### config.mk
export PLATFORM = ihp-sg13g2
export DESIGN_NAME = param_seq_detector_flat
export DESIGN_NICKNAME = d
export VERILOG_FILES = /design/src/rtl/param_seq_detector_pkg.sv /design/src/rtl/param_seq_detector_if.sv /design/src/rtl/param_seq_detector_hist.sv /design/src/rtl/param_seq_detector.sv /design/src/flat_wrapper.sv
export SDC_FILE = /design/constraint.sdc
export NUM_CORES = 1
export LEC_CHECK = 0
export ABC_CLOCK_PERIOD_IN_PS = 2600
export BUFFER_PORTS_ARGS = -buffer_cell sg13g2_buf_4
export CORE_UTILIZATION = 45
export DETAILED_ROUTE_END_ITERATION = 10
export PLACE_DENSITY = 0.66
export SYNTH_ARGS = -nofsm -noshare
export SYNTH_HDL_FRONTEND = slang
export SYNTH_SLANG_ARGS = --single-unit
### constraint.sdc
create_clock -name clk -period 2.6 [get_ports clk]
set_clock_uncertainty 0.1 [all_clocks]
set_input_delay 0.52 -clock clk [delete_from_list [all_inputs] [get_ports clk]]
set_output_delay 0.52 -clock clk [all_outputs]
set_load 0.03 [all_outputs]
### src/rtl/param_seq_detector_pkg.sv
// ----------------------------------------------------------------------------
// seq_det_pkg
//   Shared types and helpers for the parametrised serial pattern detector.
//   - state_t     : detector FSM states (2-bit encoding)
//   - LEN_W       : length-field width for the default PAT_W of 8
//   - masked_eq   : compares the low 'len' bits of two vectors
//   - clamp_len   : limits a requested length to the history depth
// ----------------------------------------------------------------------------
package seq_det_pkg;

    typedef enum logic [1:0] {
        FILL  = 2'd0,
        ARMED = 2'd1,
        HIT   = 2'd2,
        LOCK  = 2'd3
    } state_t;

    localparam int DEF_PAT_W = 8;
    localparam int LEN_W     = $clog2(DEF_PAT_W + 1);

    // Widest pattern the compare helper supports; callers zero-extend.
    localparam int MAX_W = 32;

    function automatic logic masked_eq(input logic [MAX_W-1:0] a,
                                       input logic [MAX_W-1:0] b,
                                       input int unsigned      len);
        logic [MAX_W-1:0] mask;
        mask = '0;
        for (int unsigned i = 0; i < MAX_W; i++) begin
            mask[i] = (i < len);
        end
        return ((a ^ b) & mask) == '0;
    endfunction

    function automatic int unsigned clamp_len(input int unsigned len,
                                              input int unsigned max_len);
        return (len > max_len) ? max_len : len;
    endfunction

endpackage

### src/rtl/param_seq_detector_if.sv
// ----------------------------------------------------------------------------
// param_seq_detector_if
//   Serial input, configuration and status bundle of param_seq_detector.
//   master : bit source / configuration side (drives in_bit, in_valid, cfg_*,
//            clear; observes match, match_cnt, armed)
//   slave  : the detector
// ----------------------------------------------------------------------------
interface param_seq_detector_if #(
    parameter int PAT_W = 8,
    parameter int CNT_W = 8
);
    localparam int LEN_W = $clog2(PAT_W + 1);

    logic             in_bit;
    logic             in_valid;
    logic             cfg_load;
    logic [PAT_W-1:0] cfg_pattern;
    logic [LEN_W-1:0] cfg_len;
    logic             cfg_overlap;
    logic             cfg_sticky;
    logic             clear;
    logic             match;
    logic [CNT_W-1:0] match_cnt;
    logic             armed;

    modport master (
        output in_bit, in_valid, cfg_load, cfg_pattern, cfg_len,
               cfg_overlap, cfg_sticky, clear,
        input  match, match_cnt, armed
    );

    modport slave (
        input  in_bit, in_valid, cfg_load, cfg_pattern, cfg_len,
               cfg_overlap, cfg_sticky, clear,
        output match, match_cnt, armed
    );

endinterface

### src/rtl/param_seq_detector_hist.sv
// ----------------------------------------------------------------------------
// seq_det_hist
//   Bit history shift register, fill counter and masked pattern comparator.
//   Ports:
//     clk, reset_n  clock, async active-low reset
//     in_bit        serial data bit
//     shift_en      accept in_bit this cycle
//     flush         clear history and fill (configuration load)
//     overlap       1 = keep fill after a hit, 0 = restart fill
//     pat, len      active pattern and (clamped) length
//     hit           next-state history completes the pattern
//     fill          current number of valid history bits (saturating)
//     fill_nxt      fill value loaded at the coming edge
// ----------------------------------------------------------------------------
module seq_det_hist
    import seq_det_pkg::*;
#(
    parameter int PAT_W = 8
) (
    input  logic                         clk,
    input  logic                         reset_n,
    input  logic                         in_bit,
    input  logic                         shift_en,
    input  logic                         flush,
    input  logic                         overlap,
    input  logic [PAT_W-1:0]             pat,
    input  logic [$clog2(PAT_W+1)-1:0]   len,
    output logic                         hit,
    output logic [$clog2(PAT_W+1)-1:0]   fill,
    output logic [$clog2(PAT_W+1)-1:0]   fill_nxt
);
    localparam int LW = $clog2(PAT_W + 1);

    logic [PAT_W-1:0] hist_q;
    logic [PAT_W-1:0] hist_nxt;
    logic [LW-1:0]    fill_q;
    logic [LW-1:0]    fill_inc;

    always_comb begin
        hist_nxt = hist_q;
        fill_inc = fill_q;
        if (shift_en) begin
            hist_nxt = {hist_q[PAT_W-2:0], in_bit};
            fill_inc = (fill_q == LW'(PAT_W)) ? fill_q : fill_q + 1'b1;
        end
    end

    // A hit needs a freshly accepted bit, otherwise a matching history would
    // re-trigger every idle cycle.
    always_comb begin
        hit = shift_en && (len != '0) && (fill_inc >= len) &&
              masked_eq(MAX_W'(hist_nxt), MAX_W'(pat), int'(len));
    end

    always_comb begin
        fill_nxt = fill_inc;
        if (flush || (hit && !overlap)) begin
            fill_nxt = '0;
        end
    end

    always_ff @(posedge clk or negedge reset_n) begin
        if (!reset_n) begin
            hist_q <= '0;
            fill_q <= '0;
        end else begin
            hist_q <= flush ? '0 : hist_nxt;
            fill_q <= fill_nxt;
        end
    end

    assign fill = fill_q;

endmodule

### src/rtl/param_seq_detector.sv
// ----------------------------------------------------------------------------
// param_seq_detector
//   Moore serial pattern detector with runtime pattern/length, input
//   qualifier, overlap/non-overlap, pulse/sticky match and saturating counter.
//   Ports:
//     clk      system clock, rising edge
//     reset_n  asynchronous active-low reset
//     bus      param_seq_detector_if.slave (in_bit, in_valid, cfg_*, clear,
//              match, match_cnt, armed)
// ----------------------------------------------------------------------------
module param_seq_detector
    import seq_det_pkg::*;
#(
    parameter int               PAT_W   = 8,
    parameter int               CNT_W   = 8,
    parameter logic [PAT_W-1:0] DEF_PAT = PAT_W'(9),
    parameter int               DEF_LEN = 4
) (
    input  logic                 clk,
    input  logic                 reset_n,
    param_seq_detector_if.slave  bus
);
    localparam int LW = $clog2(PAT_W + 1);

    state_t           state_q;
    state_t           state_d;
    logic [PAT_W-1:0] pat_q;
    logic [LW-1:0]    len_q;
    logic [CNT_W-1:0] cnt_q;
    logic             hit;
    logic [LW-1:0]    fill;
    logic [LW-1:0]    fill_nxt;
    state_t           settle;

    seq_det_hist #(
        .PAT_W (PAT_W)
    ) u_hist (
        .clk      (clk),
        .reset_n  (reset_n),
        .in_bit   (bus.in_bit),
        .shift_en (bus.in_valid && !bus.cfg_load),
        .flush    (bus.cfg_load),
        .overlap  (bus.cfg_overlap),
        .pat      (pat_q),
        .len      (len_q),
        .hit      (hit),
        .fill     (fill),
        .fill_nxt (fill_nxt)
    );

    // Configuration registers; length is stored already clamped.
    always_ff @(posedge clk or negedge reset_n) begin
        if (!reset_n) begin
            pat_q <= DEF_PAT;
            len_q <= LW'(clamp_len(DEF_LEN, PAT_W));
        end else if (bus.cfg_load) begin
            pat_q <= bus.cfg_pattern;
            len_q <= LW'(clamp_len(int'(bus.cfg_len), PAT_W));
        end
    end

    // State register
    always_ff @(posedge clk or negedge reset_n) begin
        if (!reset_n) begin
            state_q <= FILL;
        end else begin
            state_q <= state_d;
        end
    end

    // Next-state logic. Leaving HIT/LOCK lands in ARMED or FILL depending on
    // the fill level, which already reflects the overlap setting.
    always_comb begin
        settle  = (fill_nxt >= len_q) ? ARMED : FILL;
        state_d = state_q;
        if (bus.cfg_load || (len_q == '0)) begin
            state_d = FILL;
        end else if (hit) begin
            state_d = (bus.cfg_sticky || state_q == LOCK) ? LOCK : HIT;
        end else begin
            unique case (state_q)
                FILL, ARMED: state_d = settle;
                HIT:         state_d = (bus.cfg_sticky && !bus.clear) ? LOCK : settle;
                LOCK:        state_d = bus.clear ? settle : LOCK;
                default:     state_d = FILL;
            endcase
        end
    end

    // Outputs
    always_comb begin
        bus.match     = (state_q == HIT) || (state_q == LOCK);
        bus.armed     = (len_q != '0) && (fill >= len_q);
        bus.match_cnt = cnt_q;
    end

    // Saturating match counter; a hit in the same cycle as clear restarts at 1.
    always_ff @(posedge clk or negedge reset_n) begin
        if (!reset_n) begin
            cnt_q <= '0;
        end else if (bus.cfg_load) begin
            cnt_q <= '0;
        end else if (hit) begin
            if (bus.clear) begin
                cnt_q <= CNT_W'(1);
            end else if (!(&cnt_q)) begin
                cnt_q <= cnt_q + 1'b1;
            end
        end else if (bus.clear) begin
            cnt_q <= '0;
        end
    end

endmodule

### src/flat_wrapper.sv
// flat-port wrapper written by rule: the top's interface ports become plain ports
module param_seq_detector_flat import seq_det_pkg::*;
#(
    parameter int               PAT_W   = 8,
    parameter int               CNT_W   = 8,
    parameter logic [PAT_W-1:0] DEF_PAT = PAT_W'(9),
    parameter int               DEF_LEN = 4
)
  (clk, reset_n, bus_in_bit, bus_in_valid, bus_cfg_load, bus_cfg_pattern, bus_cfg_len, bus_cfg_overlap, bus_cfg_sticky, bus_clear, bus_match, bus_match_cnt, bus_armed);
  param_seq_detector_if #(.PAT_W(PAT_W), .CNT_W(CNT_W)) bus_i ();
  input  logic clk;
  input  logic reset_n;
  input wire logic [$bits(bus_i.in_bit)-1:0] bus_in_bit;
  input wire logic [$bits(bus_i.in_valid)-1:0] bus_in_valid;
  input wire logic [$bits(bus_i.cfg_load)-1:0] bus_cfg_load;
  input wire logic [$bits(bus_i.cfg_pattern)-1:0] bus_cfg_pattern;
  input wire logic [$bits(bus_i.cfg_len)-1:0] bus_cfg_len;
  input wire logic [$bits(bus_i.cfg_overlap)-1:0] bus_cfg_overlap;
  input wire logic [$bits(bus_i.cfg_sticky)-1:0] bus_cfg_sticky;
  input wire logic [$bits(bus_i.clear)-1:0] bus_clear;
  output wire logic [$bits(bus_i.match)-1:0] bus_match;
  output wire logic [$bits(bus_i.match_cnt)-1:0] bus_match_cnt;
  output wire logic [$bits(bus_i.armed)-1:0] bus_armed;
  assign bus_i.in_bit = bus_in_bit;
  assign bus_i.in_valid = bus_in_valid;
  assign bus_i.cfg_load = bus_cfg_load;
  assign bus_i.cfg_pattern = bus_cfg_pattern;
  assign bus_i.cfg_len = bus_cfg_len;
  assign bus_i.cfg_overlap = bus_cfg_overlap;
  assign bus_i.cfg_sticky = bus_cfg_sticky;
  assign bus_i.clear = bus_clear;
  assign bus_match = bus_i.match;
  assign bus_match_cnt = bus_i.match_cnt;
  assign bus_armed = bus_i.armed;
  param_seq_detector #(.PAT_W(PAT_W), .CNT_W(CNT_W), .DEF_PAT(DEF_PAT), .DEF_LEN(DEF_LEN)) u_core (.clk(clk), .reset_n(reset_n), .bus(bus_i));
endmodule
==> results.cfg, run 1 <==
[outcome]
outcome = completed

[synthesis]
yosys_most_used_dff = dfrbpq_1
ys_ff_latch = 34
yosysWarnings = 1
synth.area.top_cells = dfrbpq_1 (45%), mux2_1 (6.8%), a21oi_1 (4.8%)
synth.top_cell.area_share_pct = 44.5
syn-instance-count = 233
synth_cell_types = 33
syn_area_per_cell_um2 = 16.1
yosysSeqAreaShare_pct = 44.5
netlist_area_um2 = 3740
synth_fp_nets = 253
yosysTopAreaCell = dfrbpq_1

[clock_tree]
cts_num_sinks = 34
cts-root-buf = buf_4
postCtsHoldBufs = 0
clk_pin_slew_ns = 0.04
clock_latency_ns = 0.23
cts_tree = built
htreeDepth = 3
cts-resized-gates = 0
postCtsSetupBuffers = 0
numCtsBuffers = 9
clockBufferDepth = 2

[placement]
gp_congestion = 0.489
dp_hpwl_um = 5040
portBuffers = 29

[floorplanning]
tapCellCount = 0
io-pin-count = 30
core_um2 = 7890
die-width_um = 126
design.die.area_um2 = 15900
fp.dieH_um = 126
core.rowCount = 23
start_util_pct = 47.4

[sta]
fmax_ghz = 0.478
fin_crit_ns = 2.09
worst_hold_slack_ns = 0.212
finalHoldViolations = 0
drv_fanout = 0
setup_viol = 0
rsz0062_at_grt = no
max_slew_margin_pct = 88.6
fin_crit_sh_pct = 80.5
tns_ns = 0
slew_violations = 0
worst_slew_pin_slew_ns = 0.285

[route]
wl_per_cell_um = 23.1
drt_iter0_drc = 82
vias = 1699
totalWireLength_um = 6490
metal4_length_um = 188
route.antenna.remaining_nets = 0
vias_per_cell = 6.05
dr.pass1.iters = 4
post-route-drc-count = 0
metal3_length_um = 2860
routedLengthmetal2_um = 3440

[power_and_ir_drop]
power_mw = 1.10
power_density_nw_per_um2 = 259
peakVddDrop_mv = 2.69
leakage_nw = 250

[setup_path]
crit_type = primary input to flop
startpoint_type = primary input
end_kind = flop
cp_max_fo = 8
worst_ep_required_time_ns = 2.60
cp.arrival_ns = 2.09

[cells_and_area]
postLayoutCoreUtil_pct = 54.0
diodes = 0
multi_input_area_um2 = 1840
seqCellArea_um2 = 1670
fill_cells = 446
drive_gt1_share_pct = 14.9
nets = 297
area_delta_synth_final_pct = 13.9

[global_route]
grt_pass1_wl_um = 10700
grt_max_degree = 9
track_usage_pct = 6.12
gr-total-overflow = 0
antenna_found_initial = 0
grt_pass1_vias = 1740

[flow_run]
cap_violations = 0

[min_path]
hold_path_class = flop to flop
==> synth_stat cells (3+ instances only) <==
master,n
dfrbpq_1,34
buf_8,3
a21o_1,3
xnor2_1,6
inv_1,11
buf_1,6
nand3_1,8
nor2b_1,9
o21ai_1,12
a221oi_1,4
nand2b_1,12
nand2_1,22
mux2_1,14
a22oi_1,4
a21oi_1,20
or3_1,5
and2_1,8
nor3_1,8
nand4_1,3
nor2_1,20
xor2_1,6
==> path summary, 6_finish.rpt <==
path,from,to,slack [ns],depth (start not counted)
setup / recovery,bus_in_valid,u_core.bus.match_cnt[1],0.51,10
hold / removal,u_core.u_hist.hist_q[2],u_core.u_hist.hist_q[3],0.21,2
setup reg to reg,u_core.u_hist.fill[0],u_core.bus.match_cnt[1],0.67,9
hold reg to reg,u_core.u_hist.hist_q[2],u_core.u_hist.hist_q[3],0.21,2
max in group asynchronous,reset_n,u_core.u_hist.hist_q[0],1.46,3
min in group asynchronous,reset_n,u_core.u_hist.hist_q[7],0.39,1
==> metal layers <==
metal	global-route usage, %	up-vias	share of wire (%)
Metal3	9.50	34	44
Metal4	0.180	0	2.9
Metal5	0	-	0
Metal1	-	919	-
Metal2	15.5	746	53
==> cell families after synthesis <==
family / after synthesis / share of synthesized area (%)
and+or+nand+nor: 108 / 26.3
AOI/OAI and AO/OA: 43 / 11.5
DFF: 34 / 44.5
buffers and inverters: 22 / 6.26
muxes: 14 / 6.79
xor gates and xnor gates: 12 / 4.66
==> stage by stage <==
step / cell area [µm²] / cells / setup WS (ns)
3_5_place_dp: 4100 / 266 / 0.274
2_1_floorplan: 3740 / 233 / 0.633
4_1_cts: 4260 / 281 / 0.504
5_1_grt: 4260 / 281 / 0.337
6_report: 4260 / 281 / 0.508
3_3_place_gp: 4100 / 266 / 0.367
==> flip-flops by register name, indices dropped and copies added, names as in the netlist <==
register / flops
u_core.pat_q: 8
u_core.len_q: 4
u_core.u_hist.hist_q: 8
u_core.bus.match_cnt: 8
u_core.u_hist.fill: 4
u_core.state_q: 2
==> layout by cell type (no fill, tap or decap), types with 2 or more instances in the layout <==
master    count
buf_4        38
dfrbpq_1     34
nand2_1      22
nor2_1       20
a21oi_1      20
inv_1        17
buf_1        15
mux2_1       14
nand2b_1     12
o21ai_1      12
nor2b_1       9
and2_1        8
nand3_1       8
nor3_1        8
xor2_1        6
xnor2_1       6
or3_1         5
a22oi_1       4
a221oi_1      4
a21o_1        3
nand4_1       3
and4_1        2
nand3b_1      2
and3_1        2
==> critical path, cell delays in order <==
cell,delay [ns]
buf_4,0.08
nor2b_2,0.22
xnor2_1,0.14
a22oi_1,0.10
a21o_1,0.14
a221oi_1,0.20
and4_1,0.29
buf_1,0.17
nand4_1,0.15
nand4_1,0.08
==> report_power, final <==
group          internal, mW  total [mW]  switching (mW)
logic                0.0541       0.106          0.0520
registers             0.725       0.738          0.0126
clock network         0.133       0.261           0.127
==> cell type report <==
| cell class | count | area share [%] |
|---|---|---|
| Clock buffer | 9 | 3.07 |
| Timing Repair Buffer | 44 | 12.4 |
| Multi-Input combinational cell | 177 | 43.2 |
| Sequential cell | 34 | 39.1 |
| Clock inverter | 6 | 0.767 |
| Inverter | 11 | 1.41 |
Note: power is estimated with default switching activity, not from simulation.
==> inputs of run 2 (changes only) <==
--- a/config.mk
+++ b/config.mk
@@ -5,7 +5,7 @@
 export SDC_FILE = /design/constraint.sdc
 export NUM_CORES = 1
 export LEC_CHECK = 0
-export ABC_CLOCK_PERIOD_IN_PS = 2600
+export ABC_CLOCK_PERIOD_IN_PS = 2100
 export BUFFER_PORTS_ARGS = -buffer_cell sg13g2_buf_4
 export CORE_UTILIZATION = 45
 export DETAILED_ROUTE_END_ITERATION = 10
==> constraint.sdc (replaced) <==
create_clock -name clk -period 2.1 [get_ports clk]
set_clock_uncertainty 0.1 [all_clocks]
set_input_delay 0.42 -clock clk [delete_from_list [all_inputs] [get_ports clk]]
set_output_delay 0.42 -clock clk [all_outputs]
set_load 0.03 [all_outputs]
==> run 2 against run 1 <==
  * Wire length is 0.14% higher
  * Via count fell by 0.59%
  * Core utilization is 0.99 points higher
  * Sequential share of layout area is 0.70 points lower
  * Worst hold slack lost 0.0049 ns
  * Critical endpoint unchanged
  * Largest cell class unchanged
  * Highest routed layer unchanged
==> results.cfg, run 2 (synthesis gave the netlist of run 1 again) <==
[outcome]
outcome = completed

[route]
route.antenna.remaining_nets = 0
drt_iter0_drc = 97
routedLengthmetal2_um = 3520
vias_per_cell = 5.84
highest_layer = Metal4
dr.pass1.iters = 4
wl_per_cell_um = 22.5
vias = 1689
post-route-drc-count = 0
totalWireLength_um = 6500
metal3_length_um = 2940
metal4_length_um = 29

[power_and_ir_drop]
power_mw = 1.37
power_density_nw_per_um2 = 316
peakVddDrop_mv = 1.78
leakage_nw = 240

[sta]
rsz0062_at_grt = no
finalHoldViolations = 0
tns_ns = 0
fin_crit_ns = 1.82
setup_viol = 0
fmax_ghz = 0.549
worst_slew_pin_slew_ns = 0.261
slew_violations = 0
drv_fanout = 0
max_slew_margin_pct = 89.6
fin_crit_sh_pct = 86.7

[cells_and_area]
drive_gt1_share_pct = 15.6
nets = 305
seqCellArea_um2 = 1670
area_delta_synth_final_pct = 16.0
diodes = 0
multi_input_area_um2 = 1840
final_cell_mix = buf_4 (38), dfrbpq_1 (34), nand2_1 (22)
finalInstanceArea_um2 = 4340
mostFrequentLayoutCell = buf_4
fill_cells = 471

[floorplanning]
io-pin-count = 30
design.die.area_um2 = 15900
tapCellCount = 0
fp.dieH_um = 126
core_um2 = 7890
start_util_pct = 47.4
die-width_um = 126
core.rowCount = 23

[clock_tree]
clockBufferDepth = 2
htreeDepth = 3
clk_pin_slew_ns = 0.04
cts_tree = built
numCtsBuffers = 9
clock_latency_ns = 0.22
cts_num_sinks = 34
cts-root-buf = buf_4
cts-resized-gates = 0
postCtsSetupBuffers = 0
postCtsHoldBufs = 0

[setup_path]
reg2regPathDepth = 9
crit_path_start = bus_in_valid
startpoint_type = primary input
reg2reg_to = u_core.bus.match_cnt[1]
worst_ep_required_time_ns = 2.09
r2r_start = u_core.u_hist.fill[0]
end_kind = flop
cp.arrival_ns = 1.82
cp_max_fo = 7
crit_type = primary input to flop
r2r_setup_slack_ns = 0.33

[placement]
dpl_cell_area_um2 = 4170
dp_hpwl_um = 5160
portBuffers = 29
gp_congestion = 0.485

[global_route]
gr-total-overflow = 0
grt_pass1_wl_um = 11000
antenna_found_initial = 0
grt_max_degree = 9
track_usage_pct = 6.29
grt_pass1_vias = 1849

[min_path]
hold_path_class = flop to flop
holdPathStages = 2
whs_endpoint = u_core.u_hist.hist_q[3]
hp-start = u_core.u_hist.hist_q[2]

[flow_run]
cap_violations = 0
[run 2: area by class of cell]
| type | count | area share, % |
|---|---|---|
| multi-input combinational | 177 | 42.5 |
| clock inverter | 6 | 0.753 |
| inverter | 11 | 1.38 |
| timing repair buffer | 52 | 14.0 |
| clock buffer | 9 | 3.01 |
| sequential | 34 | 38.4 |
[run 2: power breakdown]
part	total [mW]	internal, mW	switching, mW
registers	0.915	0.898	0.0163
logic	0.136	0.0708	0.0653
clock network	0.319	0.165	0.154
total	1.37	1.13	0.235
[run 2: layer usage]
metal	vias to the layer above	track usage (%)
Metal1	937	-
Metal2	740	15.2
Metal3	12	10.5
Metal4	0	0
Metal5	-	0
[run 2: how the worst max path moves through the flow]
stage	to	slack, ns
5_1_grt	u_core.bus.match_cnt[2]	0.16
4_1_cts	u_core.bus.match_cnt[1]	0.30
2_1_floorplan	u_core.bus.match_cnt[5]	0.23
6_report	u_core.bus.match_cnt[1]	0.28
3_3_place_gp	u_core.bus.match_cnt[1]	0.07
3_5_place_dp	u_core.bus.match_cnt[1]	0.05
[run 2: stage by stage]
stage	hold WS (ns)	util, %	instances	setup WS (ns)
after detailed placement	0.201	52.9	274	0.0470
after global placement	0.201	52.9	274	0.0727
after CTS	0.213	55.0	289	0.299
after floorplan	0.182	-	233	0.233
after global routing	0.209	55.0	289	0.158
final	0.207	55.0	289	0.279
[run 2: worst max-delay path: stages]
cell and delay [ns]:
buf_4 0.08, nor2b_2 0.16, buf_1 0.12, nand2_1 0.11, nand3b_1 0.07, o21ai_1 0.06
a221oi_1 0.18, and4_1 0.27, buf_2 0.15, nand4_1 0.12, nand4_1 0.07
